This design was run with a modified .lib file in place of the original IHP SG13G2 PDK's. Gate delays, capacitances and power were changed (see the excerpt below), so these are not the results of the original IHP SG13G2. The PDK's .lef, .gds and wire RC files are unchanged.

===== src/rtl/seg_pipe_adder_pkg.sv =====
// Shared configuration helpers for the segmented pipelined adder:
// stage count, geometry check and the result reset value.
package seg_pipe_adder_pkg;

   localparam logic RESULT_RESET_BIT = 1'b0;

   function automatic int calc_stages(input int width, input int seg);
      return width / seg;
   endfunction

   function automatic bit seg_cfg_ok(input int width, input int seg);
      return (seg > 0) && (width >= seg) && ((width % seg) == 0);
   endfunction

endpackage


===== src/rtl/seg_add_stage.sv =====
// Combinational SEG-bit ripple-carry segment. It also exposes the carry into
// its MSB so the top segment can form two's-complement overflow.
module seg_add_stage
   import seg_pipe_adder_pkg::*;
#(
   parameter int SEG = 4
) (
   input  logic [SEG-1:0] a,
   input  logic [SEG-1:0] b,
   input  logic           cin,
   output logic [SEG-1:0] sum,
   output logic           cout,
   output logic           c_msb
);

   logic [SEG:0] c;

   always_comb begin
      c    = '0;
      sum  = '0;
      c[0] = cin;
      for (int i = 0; i < SEG; i++) begin
         sum[i]   = a[i] ^ b[i] ^ c[i];
         c[i + 1] = (a[i] & b[i]) | (c[i] & (a[i] ^ b[i]));
      end
   end

   assign cout  = c[SEG];
   assign c_msb = c[SEG-1];

endmodule


===== src/rtl/seg_pipe_adder.sv =====
// Pipelined add/subtract unit: one SEG-bit ripple segment per stage, with a
// global-stall valid/ready handshake around the whole pipe.
module seg_pipe_adder
   import seg_pipe_adder_pkg::*;
#(
   parameter int WIDTH = 16,
   parameter int SEG   = 4
) (
   input  logic             clk,
   input  logic             rst,
   input  logic             in_valid,
   output logic             in_ready,
   input  logic [WIDTH-1:0] in_a,
   input  logic [WIDTH-1:0] in_b,
   input  logic             in_cin,
   input  logic             in_sub,
   output logic             out_valid,
   input  logic             out_ready,
   output logic [WIDTH-1:0] out_sum,
   output logic             out_c,
   output logic             out_v
);

   localparam int STAGES = calc_stages(WIDTH, SEG);

   if (!seg_cfg_ok(WIDTH, SEG)) begin : g_bad_cfg
      $error("seg_pipe_adder: WIDTH must be a positive multiple of SEG");
   end

   logic             adv;
   logic [WIDTH-1:0] eff_b;
   logic             eff_cin;
   logic             ovf_q;

   // Subtraction is A + ~B + 1, so the caller's carry-in is overridden.
   assign adv      = !out_valid | out_ready;
   assign in_ready = adv;
   assign eff_b    = in_sub ? ~in_b : in_b;
   assign eff_cin  = in_sub | in_cin;

   for (genvar k = 0; k < STAGES; k++) begin : g_stg
      localparam int OPW  = (STAGES - k) * SEG;
      localparam int SUMW = (k + 1) * SEG;

      logic [OPW-1:0]  a_op;
      logic [OPW-1:0]  b_op;
      logic            c_in;
      logic            v_in;
      logic [SUMW-1:0] sum_d;
      logic [SEG-1:0]  s;
      logic            c_out;
      logic            c_msb;
      logic            v_q;
      logic            c_q;
      logic [SUMW-1:0] sum_q;

      if (k == 0) begin : g_head
         assign a_op  = in_a;
         assign b_op  = eff_b;
         assign c_in  = eff_cin;
         assign v_in  = in_valid;
         assign sum_d = s;
      end else begin : g_body
         // Skew registers carry only the not-yet-consumed upper segments.
         always_ff @(posedge clk) begin
            if (adv) begin
               a_op <= g_stg[k-1].a_op[OPW+SEG-1:SEG];
               b_op <= g_stg[k-1].b_op[OPW+SEG-1:SEG];
            end
         end

         assign c_in  = g_stg[k-1].c_q;
         assign v_in  = g_stg[k-1].v_q;
         assign sum_d = {s, g_stg[k-1].sum_q};
      end

      seg_add_stage #(.SEG(SEG)) u_add (
         .a     (a_op[SEG-1:0]),
         .b     (b_op[SEG-1:0]),
         .cin   (c_in),
         .sum   (s),
         .cout  (c_out),
         .c_msb (c_msb)
      );

      always_ff @(posedge clk or posedge rst) begin
         if (rst) begin
            v_q   <= 1'b0;
            c_q   <= RESULT_RESET_BIT;
            sum_q <= {SUMW{RESULT_RESET_BIT}};
         end else if (adv) begin
            v_q   <= v_in;
            c_q   <= c_out;
            sum_q <= sum_d;
         end
      end

      if (k == STAGES - 1) begin : g_tail
         always_ff @(posedge clk or posedge rst) begin
            if (rst) begin
               ovf_q <= RESULT_RESET_BIT;
            end else if (adv) begin
               ovf_q <= c_msb ^ c_out;
            end
         end
      end
   end

   assign out_valid = g_stg[STAGES-1].v_q;
   assign out_sum   = g_stg[STAGES-1].sum_q;
   assign out_c     = g_stg[STAGES-1].c_q;
   assign out_v     = ovf_q;

endmodule


===== config.mk =====
export PLATFORM = ihp-sg13g2
export DESIGN_NAME = seg_pipe_adder
export DESIGN_NICKNAME = d
export VERILOG_FILES = /design/src/rtl/seg_pipe_adder_pkg.sv /design/src/rtl/seg_add_stage.sv /design/src/rtl/seg_pipe_adder.sv
export SDC_FILE = /design/constraint.sdc
export NUM_CORES = 1
export LEC_CHECK = 0
export BUFFER_PORTS_ARGS = -buffer_cell sg13g2_buf_2
export CORE_ASPECT_RATIO = 2
export CORE_MARGIN = 24
export CORE_UTILIZATION = 45
export DETAILED_ROUTE_END_ITERATION = 10
export LIB_FILES = /design/modified/sg13g2_stdcell_typ_1p20V_25C.lib
export PLACE_DENSITY_LB_ADDON = 0.25
export RECOVER_POWER = 25
export SYNTH_ARGS = -nofsm -noshare
export SYNTH_HDL_FRONTEND = slang
export SYNTH_HIERARCHICAL = 1
export SYNTH_SLANG_ARGS = --single-unit

===== constraint.sdc =====
create_clock -name clk -period 1.26 [get_ports clk]
set_clock_uncertainty 0.15 [all_clocks]
set_input_delay 0.063 -clock clk [delete_from_list [all_inputs] [get_ports clk]]
set_output_delay 0.063 -clock clk [all_outputs]
set_load 0.1 [all_outputs]

===== ihp-sg13g2_excerpts/config.mk =====
# From ihp-sg13g2/config.mk (excerpt)
# A value set with ?= is a default, which the design's own settings replace.
export DONT_USE_CELLS += \
sg13g2_lgcp_1 \
sg13g2_sighold \
sg13g2_slgcp_1 \
sg13g2_dfrbp_2
export MIN_ROUTING_LAYER    ?= Metal2
export MAX_ROUTING_LAYER    ?= Metal5

===== ihp-sg13g2_excerpts/tech.lef =====
# From ihp-sg13g2/lef/sg13g2_tech.lef (excerpt)
LAYER Metal1
  TYPE ROUTING ;
  DIRECTION HORIZONTAL ;
  PITCH 0.42 ;
  WIDTH 0.16 ;
END Metal1
LAYER Metal2
  TYPE ROUTING ;
  DIRECTION VERTICAL ;
  PITCH 0.48 ;
  WIDTH 0.20 ;
END Metal2
LAYER Metal3
  TYPE ROUTING ;
  DIRECTION HORIZONTAL ;
  PITCH 0.42 ;
  WIDTH 0.20 ;
END Metal3
LAYER Metal4
  TYPE ROUTING ;
  DIRECTION VERTICAL ;
  PITCH 0.48 ;
  WIDTH 0.20 ;
END Metal4
LAYER Metal5
  TYPE ROUTING ;
  DIRECTION HORIZONTAL ;
  PITCH 0.42 ;
  WIDTH 0.20 ;
END Metal5
# From ihp-sg13g2/lef/sg13g2_stdcell.lef (excerpt)
SITE CoreSite
  CLASS CORE ;
  SIZE 0.48 BY 3.78 ;
END CoreSite

===== ihp-sg13g2_excerpts/setRC.tcl =====
# From ihp-sg13g2/setRC.tcl (excerpt)
# Resistance in kohm and capacitance in pF, per um of wire. Final timing uses extracted values instead.
set_layer_rc -layer Metal2 -resistance 2.53519E-03 -capacitance 1.69121E-04
set_layer_rc -layer Metal3 -resistance 1.54329E-03 -capacitance 1.82832E-04
set_layer_rc -layer Metal4 -resistance 6.31424E-04 -capacitance 1.66454E-04
set_layer_rc -layer Metal5 -resistance 6.84051E-04 -capacitance 8.57431E-05
set_wire_rc -signal -resistance 2.07259E-03 -capacitance 1.73072E-04
set_wire_rc -clock -resistance 2.48603E-03 -capacitance 1.44812E-04

===== ihp-sg13g2_excerpts/modified/cells.lib =====
/* modified .lib: these are not the original PDK's values */
/* An excerpt, not the whole library; the values are the modified ones that the flow read. Cells:
   for some kinds of gate, the type with the most total area after synthesis (run 1). It also covers
   part of the worst setup path after layout (run 1). Delay tables are given for some arcs of that
   path, cut to the rows and columns near its slews and loads. Where several tables fit an arc's
   edges, the slowest sets its delay; tables that set no delay on this path are left out. The other
   tables are samples, cut to their first index points. Everything else is left out. */
/* /design/modified/sg13g2_stdcell_typ_1p20V_25C.lib (modified) */
library (sg13g2_stdcell_typ_1p20V_25C) {
  delay_model : table_lookup;
  capacitive_load_unit (1,pf);
  leakage_power_unit : "1pW";
  time_unit : "1ns";
  voltage_unit : "1V";
  nom_voltage : 1.2;
  power_lut_template (POWER_7x7ds1) {
    variable_1 : input_transition_time;
    variable_2 : total_output_net_capacitance;
  }
  lu_table_template (TIMING_DELAY_7x7ds1) {
    variable_1 : input_net_transition;
    variable_2 : total_output_net_capacitance;
  }
  power_lut_template (passive_POWER_7x1ds1) {
    variable_1 : input_transition_time;
  }
  cell (sg13g2_a21oi_1) {
    area : 9.072;
    cell_leakage_power : 87.0025;
    pin (Y) {
      direction : "output";
      function : "!((A1*A2)+B1)";
      timing () {
        related_pin : "A1";
        timing_sense : negative_unate;
        timing_type : combinational;
        cell_rise (TIMING_DELAY_7x7ds1) {
          index_1 ("0.0186, 0.0966");
          index_2 ("0.001, 0.0234");
          values ( \
            "0.0389355, 0.148323", \
            "0.0602977, 0.175264" \
          );
        }
      }
    }
    pin (A1) {
      direction : "input";
      capacitance : 0.00388796;
      rise_capacitance : 0.00385184;
      fall_capacitance : 0.00392408;
    }
    pin (A2) {
      direction : "input";
      capacitance : 0.00393384;
      rise_capacitance : 0.00399361;
      fall_capacitance : 0.00387408;
    }
    pin (B1) {
      direction : "input";
      capacitance : 0.00371299;
      rise_capacitance : 0.00380395;
      fall_capacitance : 0.00362205;
    }
  }
  cell (sg13g2_buf_16) {
    area : 45.36;
    cell_leakage_power : 1136.02;
    pin (X) {
      direction : "output";
      function : "A";
    }
    pin (A) {
      direction : "input";
      capacitance : 0.0216534;
      rise_capacitance : 0.0220165;
      fall_capacitance : 0.0212903;
    }
  }
  cell (sg13g2_buf_4) {
    area : 14.5152;
    pin (X) {
      direction : "output";
      function : "A";
      timing () {
        related_pin : "A";
        timing_sense : positive_unate;
        timing_type : combinational;
        cell_fall (TIMING_DELAY_7x7ds1) {
          index_1 ("0.0186, 0.0966");
          index_2 ("0.001, 0.0936");
          values ( \
            "0.051829, 0.105116", \
            "0.0828714, 0.136996" \
          );
        }
      }
    }
    pin (A) {
      direction : "input";
      capacitance : 0.00470173;
      rise_capacitance : 0.00490118;
      fall_capacitance : 0.00450229;
    }
  }
  cell (sg13g2_dfrbpq_1) {
    area : 48.9888;
    cell_leakage_power : 408.413;
    pin (Q) {
      direction : "output";
      function : "IQ";
      timing () {
        related_pin : "CLK";
        timing_sense : non_unate;
        timing_type : rising_edge;
        cell_rise (TIMING_DELAY_7x7ds1) {
          index_1 ("0.0186, 0.0966");
          index_2 ("0.001, 0.0234");
          values ( \
            "0.121923, 0.172814", \
            "0.151229, 0.202568" \
          );
        }
      }
    }
    pin (CLK) {
      direction : "input";
      capacitance : 0.00326822;
      rise_capacitance : 0.00350383;
      fall_capacitance : 0.00299334;
      internal_power () {
        rise_power (passive_POWER_7x1ds1) {
          index_1 ("0.0186, 0.0966, 0.174");
          values ( \
            "0.00883744, 0.0085284, 0.00854952" \
          );
        }
      }
    }
    pin (D) {
      direction : "input";
      capacitance : 0.00167515;
      rise_capacitance : 0.00166325;
      fall_capacitance : 0.00168707;
    }
    pin (RESET_B) {
      direction : "input";
      capacitance : 0.00600226;
      rise_capacitance : 0.00601398;
      fall_capacitance : 0.00599249;
    }
    ff (IQ,IQN) {
      clear : "RESET_B'";
      clocked_on : "CLK";
      next_state : "D";
    }
  }
  cell (sg13g2_dlygate4sd3_1) {
    area : 16.3296;
    pin (X) {
      direction : "output";
      function : "A";
      timing () {
        related_pin : "A";
        timing_sense : positive_unate;
        timing_type : combinational;
        cell_fall (TIMING_DELAY_7x7ds1) {
          index_1 ("0.0186, 0.0966");
          index_2 ("0.001, 0.0234");
          values ( \
            "0.297912, 0.362753", \
            "0.333722, 0.398544" \
          );
        }
      }
    }
    pin (A) {
      direction : "input";
      capacitance : 0.00190722;
      rise_capacitance : 0.00188361;
      fall_capacitance : 0.00193084;
    }
  }
  cell (sg13g2_inv_1) {
    area : 5.4432;
    cell_leakage_power : 30.2415;
    pin (Y) {
      direction : "output";
      function : "!(A)";
      timing () {
        related_pin : "A";
        timing_sense : negative_unate;
        timing_type : combinational;
        cell_rise (TIMING_DELAY_7x7ds1) {
          index_1 ("0.0186, 0.0966");
          index_2 ("0.001, 0.0234, 0.039");
          values ( \
            "0.00987106, 0.0407505, 0.0615058", \
            "0.01912, 0.0611419, 0.0827242" \
          );
        }
      }
    }
    pin (A) {
      direction : "input";
      capacitance : 0.00387106;
      rise_capacitance : 0.00394092;
      fall_capacitance : 0.00380121;
    }
  }
  cell (sg13g2_mux2_1) {
    area : 18.144;
    cell_leakage_power : 177.364;
    pin (X) {
      direction : "output";
      function : "(!S*A0)+(S*A1)";
      timing () {
        related_pin : "A1";
        timing_sense : positive_unate;
        timing_type : combinational;
        cell_fall (TIMING_DELAY_7x7ds1) {
          index_1 ("0.0186, 0.0966");
          index_2 ("0.001, 0.0234");
          values ( \
            "0.0872942, 0.154591", \
            "0.115808, 0.183993" \
          );
        }
      }
      internal_power () {
        related_pin : "S";
        rise_power (POWER_7x7ds1) {
          index_1 ("0.0186, 0.0966");
          index_2 ("0.001, 0.0234");
          values ( \
            "0.0112552, 0.0117271", \
            "0.0111419, 0.0115899" \
          );
        }
      }
    }
    pin (A0) {
      direction : "input";
      capacitance : 0.00322544;
      rise_capacitance : 0.00327469;
      fall_capacitance : 0.00317617;
    }
    pin (A1) {
      direction : "input";
      capacitance : 0.00334615;
      rise_capacitance : 0.0033952;
      fall_capacitance : 0.00329709;
    }
    pin (S) {
      direction : "input";
      capacitance : 0.00585836;
      rise_capacitance : 0.00591204;
      fall_capacitance : 0.00580467;
    }
  }
  cell (sg13g2_nand2_1) {
    area : 7.2576;
    cell_leakage_power : 47.9349;
    pin (Y) {
      direction : "output";
      function : "!(A*B)";
      timing () {
        related_pin : "A";
        timing_sense : negative_unate;
        timing_type : combinational;
        cell_rise (TIMING_DELAY_7x7ds1) {
          index_1 ("0.0186, 0.0966, 0.174");
          index_2 ("0.001, 0.0234, 0.039");
          values ( \
            "0.0154482, 0.059065, 0.0884653", \
            "0.0297198, 0.0880688, 0.118518", \
            "0.0368419, 0.111049, 0.145135" \
          );
        }
      }
    }
    pin (A) {
      direction : "input";
      capacitance : 0.00349198;
      rise_capacitance : 0.00354244;
      fall_capacitance : 0.00344151;
    }
    pin (B) {
      direction : "input";
      capacitance : 0.00360353;
      rise_capacitance : 0.0037462;
      fall_capacitance : 0.00346084;
    }
  }
  cell (sg13g2_nor4_1) {
    area : 10.8864;
    cell_leakage_power : 45.8904;
    pin (Y) {
      direction : "output";
      function : "!(A+B+C+D)";
      timing () {
        related_pin : "A";
        timing_sense : negative_unate;
        timing_type : combinational;
        cell_rise (TIMING_DELAY_7x7ds1) {
          index_1 ("0.0186, 0.0966, 0.174");
          index_2 ("0.001, 0.0234");
          values ( \
            "0.0637285, 0.210431", \
            "0.0776386, 0.22477", \
            "0.0869066, 0.23539" \
          );
        }
      }
    }
    pin (A) {
      direction : "input";
      capacitance : 0.00385291;
      rise_capacitance : 0.0038086;
      fall_capacitance : 0.00389721;
    }
    pin (B) {
      direction : "input";
      capacitance : 0.00387387;
      rise_capacitance : 0.00386209;
      fall_capacitance : 0.00388563;
    }
    pin (C) {
      direction : "input";
      capacitance : 0.00383431;
      rise_capacitance : 0.00385216;
      fall_capacitance : 0.00381644;
    }
    pin (D) {
      direction : "input";
      capacitance : 0.00365404;
      rise_capacitance : 0.00377255;
      fall_capacitance : 0.00353554;
    }
  }
  cell (sg13g2_o21ai_1) {
    area : 9.072;
    cell_leakage_power : 78.5168;
    pin (Y) {
      direction : "output";
      function : "!((A1+A2)*B1)";
      timing () {
        related_pin : "A1";
        timing_sense : negative_unate;
        timing_type : combinational;
        cell_rise (TIMING_DELAY_7x7ds1) {
          index_1 ("0.0186, 0.0966, 0.174");
          index_2 ("0.001, 0.0234, 0.039");
          values ( \
            "0.0474575, 0.158775, 0.234999", \
            "0.0676973, 0.181783, 0.258207", \
            "0.0808576, 0.201473, 0.278177" \
          );
        }
      }
    }
    pin (A1) {
      direction : "input";
      capacitance : 0.00488875;
      rise_capacitance : 0.00502306;
      fall_capacitance : 0.00475443;
    }
    pin (A2) {
      direction : "input";
      capacitance : 0.00484387;
      rise_capacitance : 0.00511493;
      fall_capacitance : 0.00457281;
    }
    pin (B1) {
      direction : "input";
      capacitance : 0.00465396;
      rise_capacitance : 0.00478445;
      fall_capacitance : 0.00452348;
    }
  }
  cell (sg13g2_or2_1) {
    area : 9.072;
    cell_leakage_power : 88.4691;
    pin (X) {
      direction : "output";
      function : "(A+B)";
      timing () {
        related_pin : "A";
        timing_sense : positive_unate;
        timing_type : combinational;
        cell_rise (TIMING_DELAY_7x7ds1) {
          index_1 ("0.0186, 0.0966, 0.174");
          index_2 ("0.001, 0.0234");
          values ( \
            "0.0310017, 0.0672876", \
            "0.0514417, 0.0880154", \
            "0.0646234, 0.101675" \
          );
        }
      }
    }
    pin (A) {
      direction : "input";
      capacitance : 0.00274031;
      rise_capacitance : 0.00272982;
      fall_capacitance : 0.00275079;
    }
    pin (B) {
      direction : "input";
      capacitance : 0.0025498;
      rise_capacitance : 0.00260735;
      fall_capacitance : 0.00249225;
    }
  }
  cell (sg13g2_tiehi) {
    area : 7.2576;
    cell_leakage_power : 42.9689;
    pin (L_HI) {
      direction : "output";
      function : "1";
    }
  }
  cell (sg13g2_xnor2_1) {
    area : 14.5152;
    pin (Y) {
      direction : "output";
      function : "!(A^B)";
      timing () {
        related_pin : "A";
        timing_sense : positive_unate;
        timing_type : combinational;
        when : "B";
        cell_fall (TIMING_DELAY_7x7ds1) {
          index_1 ("0.0186, 0.0966");
          index_2 ("0.001, 0.0234");
          values ( \
            "0.0427158, 0.10077", \
            "0.0640404, 0.122216" \
          );
        }
      }
      timing () {
        related_pin : "B";
        timing_sense : positive_unate;
        timing_type : combinational;
        when : "A";
        cell_fall (TIMING_DELAY_7x7ds1) {
          index_1 ("0.0186, 0.0966, 0.174");
          index_2 ("0.001, 0.0234");
          values ( \
            "0.0431639, 0.097914", \
            "0.0623748, 0.118573", \
            "0.0748488, 0.131741" \
          );
        }
      }
    }
    pin (A) {
      direction : "input";
      capacitance : 0.00730833;
      rise_capacitance : 0.00735147;
      fall_capacitance : 0.00726518;
    }
    pin (B) {
      direction : "input";
      capacitance : 0.0066148;
      rise_capacitance : 0.00664249;
      fall_capacitance : 0.00658711;
    }
  }
  cell (sg13g2_xor2_1) {
    area : 14.5152;
    cell_leakage_power : 114.587;
    pin (X) {
      direction : "output";
      function : "(A^B)";
      internal_power () {
        related_pin : "B";
        rise_power (POWER_7x7ds1) {
          index_1 ("0.0186, 0.0966, 0.174");
          index_2 ("0.001, 0.0234, 0.039");
          values ( \
            "0.00638253, 0.00600645, 0.00581203", \
            "0.00575661, 0.00570675, 0.00558112", \
            "0.00561681, 0.00563583, 0.00554364" \
          );
        }
      }
    }
    pin (A) {
      direction : "input";
      capacitance : 0.00746885;
      rise_capacitance : 0.00755775;
      fall_capacitance : 0.00737994;
    }
    pin (B) {
      direction : "input";
      capacitance : 0.00667629;
      rise_capacitance : 0.0067818;
      fall_capacitance : 0.00657079;
    }
  }
}

(results with the modified .lib)
Cells and area after synthesis (run 1), for the excerpt's cell types
{ "synth_cell_usage": {"columns": ["cell", "n", "total_area_um2"], "rows": [
  ["dfrbpq_1", 97, 4751.9],
  ["mux2_1", 96, 1741.8],
  ["xor2_1", 25, 362.9],
  ["xnor2_1", 24, 348.4],
  ["a21oi_1", 20, 181.4],
  ["buf_16", 3, 136.1],
  ["buf_4", 8, 116.1],
  ["o21ai_1", 12, 108.9],
  ["nor4_1", 8, 87.1],
  ["nand2_1", 8, 58.1],
  ["inv_1", 5, 27.2],
  ["or2_1", 1, 9.1],
  ["tiehi", 1, 7.3],
  ["types not in the excerpt (8)", 28, 290.2],
  ["all cells", 336, 8226.3]
]} }

Worst setup path after layout (run 1), arc by arc
With extracted wires. A load is pins plus wire; the timer also models wire resistance, so a delay can differ from the table's value at that load.
{ "layout_launch": {"kind": "input to register", "port_arrival_ns": 0.0630} }
{ "layout_path_arcs": {"columns": ["cell", "pins", "edge_in_out", "wire_delay_in_ns", "input_slew_ns", "fanout", "load_pF", "arc_delay_ns", "t_out_ns"], "rows": [
  ["dlygate4sd3_1", "A to X", "fall to fall", 0.0000, 0.0001, 1, 0.0052, 0.3016, 0.3646],
  ["buf_4", "A to X", "fall to fall", 0.0000, 0.0356, 7, 0.0406, 0.0811, 0.4458],
  ["xnor2_1", "A to Y", "fall to fall", 0.0004, 0.0370, 1, 0.0032, 0.0535, 0.4997],
  ["dlygate4sd3_1", "A to X", "fall to fall", 0.0000, 0.0304, 1, 0.0075, 0.3220, 0.8217],
  ["xnor2_1", "B to Y", "fall to fall", 0.0001, 0.0409, 1, 0.0028, 0.0531, 0.8748],
  ["dlygate4sd3_1", "A to X", "fall to fall", 0.0000, 0.0238, 1, 0.0036, 0.3079, 1.1828],
  ["mux2_1", "A1 to X", "fall to fall", 0.0000, 0.0321, 1, 0.0021, 0.0956, 1.2784]
]} }
{ "layout_capture": {"arrival_time_ns": 1.2784, "required_time_ns": 1.2924, "setup_slack_ns": 0.0140} }

(results with the modified .lib)
==> results of run 1 <==
what timing repair did:
action                     in CTS  in global routing
setup endpoints to repair       0                  3
setup buffers                   0                  2
gates resized for setup         0                  1
hold buffers                   41                  0
hold endpoints to repair       35                  0
stage by stage:
| step | TNS, ps | setup slack, ps | power [W] | area [um2] | util [%] |
|---|---|---|---|---|---|
| after CTS | 0 | 18.25 | 0.01376 | 10620 | 60.35 |
| after floorplan | 0 | 162.6 | 0.009361 | 8551 | - |
| after global placement | 0 | 227.5 | 0.01002 | 9068 | 51.52 |
| after detailed placement | 0 | 184.2 | 0.01014 | 9068 | 51.52 |
| final | 0 | 14.00 | 0.01362 | 10620 | 60.32 |
| after global routing | -4.387 | -4.387 | 0.01427 | 10620 | 60.32 |
sequential cells by signal (all words and copies together), names as in the netlist:
name         count
g_stg.b_op      24
g_stg.v_q        3
out_v            1
out_valid        1
out_sum         16
g_stg.c_q        3
out_c            1
g_stg.sum_q     24
g_stg.a_op      24
power groups by stage:
stage | Clock, W | Sequential, W | Combinational [W]
after floorplan | 0 | 0.00644 | 0.00292
after global placement | 0 | 0.00559 | 0.00442
after detailed placement | 0 | 0.00563 | 0.00450
after CTS | 0.00350 | 0.00561 | 0.00465
after global routing | 0.00362 | 0.00573 | 0.00493
final | 0.00344 | 0.00558 | 0.00459
worst max path at each step:
stage,startpoint,slack (ps),depth (start not counted),end
6_report,in_a[1],10,7,g_stg[0].sum_q[1]
5_1_grt,in_a[1],-4,7,g_stg[0].sum_q[1]
4_1_cts,in_a[1],20,7,g_stg[0].sum_q[1]
3_5_place_dp,in_sub,180,7,g_stg[0].sum_q[3]
3_3_place_gp,in_sub,230,7,g_stg[0].sum_q[3]
2_1_floorplan,in_sub,160,8,g_stg[0].sum_q[3]
layer usage:
layer	wire length, um	GRT usage (%)	part of all wire, %
Metal5	0	0	0
Metal3	5243	8.177	43
Metal2	6811	13.19	56
Metal4	122	0	1.0
critical path, cell delays in order:
cell           delay [ps]
dlygate4sd3_1         300
buf_4                  80
xnor2_1                50
dlygate4sd3_1         320
xnor2_1                50
dlygate4sd3_1         310
mux2_1                100
final cells by class:
| cell class | instances | area share, % |
|---|---|---|
| multi-input cells | 220 | 29.72 |
| inverters | 2 | 0.1025 |
| flip-flops and latches | 97 | 44.75 |
| repair buffers | 130 | 13.81 |
| tie cells | 48 | 3.281 |
| clock buffers | 32 | 8.339 |
==> summary.md, run 1 <==
| Metric | Value |
|---|---|
| Outcome | finished, violations left |
| Failing checks | max-fanout violations |
| CP startpoint kind | primary input |
| Clock sink total | 97 |
| Initial core utilization | 46.64% |
| Mean Syn Cell Area | 24.66 um2 |
| DR vias/cell | 5.327 |
| Hold Fails Final Rpt | 0 |
| Commonest non-fill, non-tap cell in the layout | dfrbpq_1 |
| Final ANT Viol Nets | 0 |
| Syn Inst Count | 333 |
| Setup Viol. Count Final | 0 |
| CTS clock-pin slew for the worst setup and hold paths | 20 ps |
| Pwr Density | 1283 nW/um2 |
| Worst R2R Path Depth | 6 |
| Clk Latency, worst-skew pair | 270 ps |
| Residual DRC | 0 |
| CTS root buf | buf_8 |
| Least-Margin Pin Slew | 351.9 ps |
| Storage cell area | 4752 um2 |
| H-tree Lvls | 4 |
| Post-DP HPWL | 9361 um |
| Die area | 34300 um2 |
| # Taps | 0 |
| Area of the multi-input gates | 3155 um2 |
| WS Path Type | in -> reg |
| Routed Wire Length | 12180 um |
| Reg2reg end | out_v |
| Post-layout nets | 554 |
| Ports | 58 |
| DIE WIDTH | 143.5 um |
| Relative slew slack | 85.97% |
| Worst Setup End Kind | flop |
| Max-fanout violation count | 1 |
| Hold Slack | 58.40 ps |
| Dpl cells | 455 |
| Share of layout cells above drive strength 1 | 17.96% |
| Largest net degree at the start of global routing | 17 |
| Clock buffer depth | 2 |
| Minimum clock period | 1246 ps |
| Layout area overhead | 29.33% |
| Min-delay worst type | in -> reg |
| DR WL/cell | 23.02 um |
| Worst Path Required | 1290 ps |
| Hold_sp | in_sub |
| Slew Viols, Final | 0 |
| PortBufs | 57 |
| Hold Path End | g_stg[1].b_op[4] |
| VDD IR max | 10.89 mV |
| Initial antenna violation count | 0 |
| Initial drt markers | 133 |
| Commonest non-fill, non-tap cells in the layout | dfrbpq_1 (97), mux2_1 (96), buf_2 (70), tiehi (48), dlygate4sd3_1 (40) |
| Yosys warns | 7 |
| Grt total ovfl | 0 |
| CORE AREA | 17600 um2 |
| First-pass GRT wire length | 19660 um |
| Num rows | 49 |
| Vias | 2818 |
| Arrival time worst endpoint | 1280 ps |
| CTS tree | done |
| Worst r2r src | g_stg[3].b_op[0] |
| DIE HEIGHT | 239.0 um |
| Max-cap violations | 0 |
| Total CTS buffers | 17 |
| ANT cells | 0 |
| Fill cell count | 861 |
| Non-Filler Instances | 529 |
| Vias in the first global route | 3064 |
| Hold path cells | 4 |
| Critical-path maximum fanout | 7 |
| Flop2flop setup slack | 230 ps |
| Sequential power share | 41.0% |
| Switching Power | 0.004128 W |
| Clock Power Share | 25.3% |
| Int Power | 0.009492 W |
| Routability cong. | 0.4966 |
| Max Freq | 802.6 MHz |
| Net Sw Frac | 30.31% |
| Synth Cell Area | 8210 um2 |
| TritonRoute pass-1 iters | 4 |
| Fin crit share | 98.89% |
| Leak | 393.2 nW |
| Comb power frac | 33.7% |
| Total global routing track utilization | 5.228% |
No activity file was read; power rests on OpenSTA's default activity.
==> inputs of run 2 (changes only) <==
--- a/config.mk
+++ b/config.mk
@@ -8,7 +8,7 @@
 export BUFFER_PORTS_ARGS = -buffer_cell sg13g2_buf_2
 export CORE_ASPECT_RATIO = 2
 export CORE_MARGIN = 24
-export CORE_UTILIZATION = 45
+export CORE_UTILIZATION = 55
 export DETAILED_ROUTE_END_ITERATION = 10
 export LIB_FILES = /design/modified/sg13g2_stdcell_typ_1p20V_25C.lib
 export PLACE_DENSITY_LB_ADDON = 0.25
(results with the modified .lib)
==> summary.md, run 2 (synthesis gave the netlist of run 1 again) <==
| Metric | Value |
|---|---|
| Outcome | finished, violations left |
| Failing checks | max-fanout violations |
| Sequential power share | 41.3% |
| Clock buffer depth | 2 |
| Worst Setup End Kind | flop |
| Setup Viol. Count Final | 0 |
| Max-fanout violation count | 1 |
| Minimum clock period | 1166 ps |
| Routed Wire Length | 12580 um |
| Relative slew slack | 90.35% |
| Flop2flop setup slack | 130 ps |
| Non-Filler Instances | 522 |
| Slew Viols, Final | 0 |
| Comb power frac | 33.5% |
| Clock sink total | 97 |
| Post-DP HPWL | 9423 um |
| Final ANT Viol Nets | 0 |
| Share of layout cells above drive strength 1 | 18.58% |
| Total CTS buffers | 17 |
| Largest regs | g_stg.sum_q: 24 flops, g_stg.a_op: 24 flops, g_stg.b_op: 24 flops |
| Grt total ovfl | 0 |
| Residual DRC | 0 |
| Hold_sp | in_cin |
| DIE HEIGHT | 220.8 um |
| Hold Fails Final Rpt | 0 |
| Dpl cells | 452 |
| Clk Latency, worst-skew pair | 270 ps |
| Fin crit share | 92.54% |
| RSZ-0062 raised after global routing | no |
| CP startpoint kind | primary input |
| DR vias/cell | 5.529 |
| Min-delay worst type | in -> reg |
| Pwr Density | 1297 nW/um2 |
| Routability cong. | 0.5023 |
| Leak | 262.8 nW |
| Initial drt markers | 129 |
| Max Freq | 857.6 MHz |
| ANT cells | 0 |
| Ports | 58 |
| Critical-path maximum fanout | 7 |
| WS Path Type | in -> reg |
| Least-Margin Pin Slew | 241.9 ps |
| Vias | 2886 |
| CTS tree | done |
| Commonest non-fill, non-tap cells in the layout | dfrbpq_1 (97), mux2_1 (96), buf_2 (76), tiehi (48), dlygate4sd3_1 (37) |
| Total negative setup slack | 0 ps |
| Worst R2R Path Depth | 6 |
| Max-cap violations | 0 |
| CTS root buf | buf_8 |
| Num rows | 45 |
| First-pass GRT wire length | 20450 um |
| Reg2reg end | out_v |
| Initial core utilization | 56.18% |
| H-tree Lvls | 4 |
| Total global routing track utilization | 6.246% |
| Initial antenna violation count | 0 |
| Switching Power | 0.004168 W |
| DR WL/cell | 24.09 um |
| Clock Power Share | 25.2% |
| Hold Path End | g_stg[0].sum_q[1] |
| Post-layout nets | 547 |
| Worst Path Required | 1290 ps |
| Hold path cells | 6 |
| Vias in the first global route | 3121 |
| Arrival time worst endpoint | 1200 ps |
| CTS clock-pin slew for the worst setup and hold paths | 30 ps |
| CORE AREA | 14620 um2 |
| VDD IR max | 9.406 mV |
| Largest net degree at the start of global routing | 17 |
| Int Power | 0.009436 W |
| # Taps | 0 |
| PortBufs | 57 |
| Net Sw Frac | 30.64% |
| Die area | 29670 um2 |
| Layout area overhead | 27.78% |
| DIE WIDTH | 134.4 um |
| Worst r2r src | g_stg[2].c_q |
| Commonest non-fill, non-tap cell in the layout | dfrbpq_1 |
| TritonRoute pass-1 iters | 4 |
| Cts repair resizes | 0 |
[run 2: changes by cell type in the layout (fill, tap and decap cells not counted)]
cell           change
buf_1              -6
buf_16             -1
buf_2              +6
buf_4              -3
dlygate4sd3_1      -3
[run 2: per-stage QoR]
step / power, W / utilization [%] / cell area (um2) / setup WS, ps / hold slack (ps)
floorplan: 0.009361 / - / 8551 / 162.6 / 22.31
global placement: 0.009940 / 61.68 / 9014 / 233.9 / 56.28
detailed placement: 0.01008 / 61.68 / 9014 / 193.6 / 57.66
CTS: 0.01372 / 72.09 / 10540 / 26.95 / 12.24
global route: 0.01423 / 71.78 / 10490 / 66.02 / 31.21
finish: 0.01361 / 71.78 / 10490 / 94.01 / 19.41
[run 2: layout make-up]
class                   instances  area [um2]
inverters                       2       10.89
clock buffers                  32       885.4
fillers                       609        4124
multi-input cells             220        3155
tie cells                      48       348.4
flip-flops and latches         97        4752
repair buffers                123        1339
[run 2: worst max path at each step]
stage                       start                end  slack, ps
final                     in_a[1]  g_stg[0].sum_q[3]         90
after global routing      in_a[1]  g_stg[0].sum_q[3]         70
after CTS                 in_a[2]  g_stg[0].sum_q[2]         30
after detailed placement   in_sub       g_stg[0].c_q        190
after global placement     in_sub  g_stg[0].sum_q[3]        230
after floorplan            in_sub  g_stg[0].sum_q[3]        160
[run 2: per-layer routing]
layer | wire length, um | GRT usage [%]
Metal5 | 0 | 0
Metal4 | 283 | 0.04678
Metal3 | 5028 | 9.095
Metal2 | 7263 | 16.68
[run 2: power by group through the flow]
stage	clock [W]	sequential (W)	combinational (W)
global placement	0	0.00559	0.00435
global route	0.00360	0.00576	0.00487
CTS	0.00348	0.00564	0.00460
floorplan	0	0.00644	0.00292
finish	0.00343	0.00562	0.00456
detailed placement	0	0.00564	0.00444
[run 2: timing repair]
item                                    in CTS  in global routing
endpoints found under the setup margin       0                  2
hold buffers                                39                  0
setup buffers                                0                  1
endpoints found under the hold margin       45                  0
[run 2: worst max-delay path: stages]
cell	delay (ps)
dlygate4sd3_1	300
buf_2	100
a22oi_1	80
a21oi_1	120
nor3_2	80
xnor2_1	40
dlygate4sd3_1	310
mux2_1	100
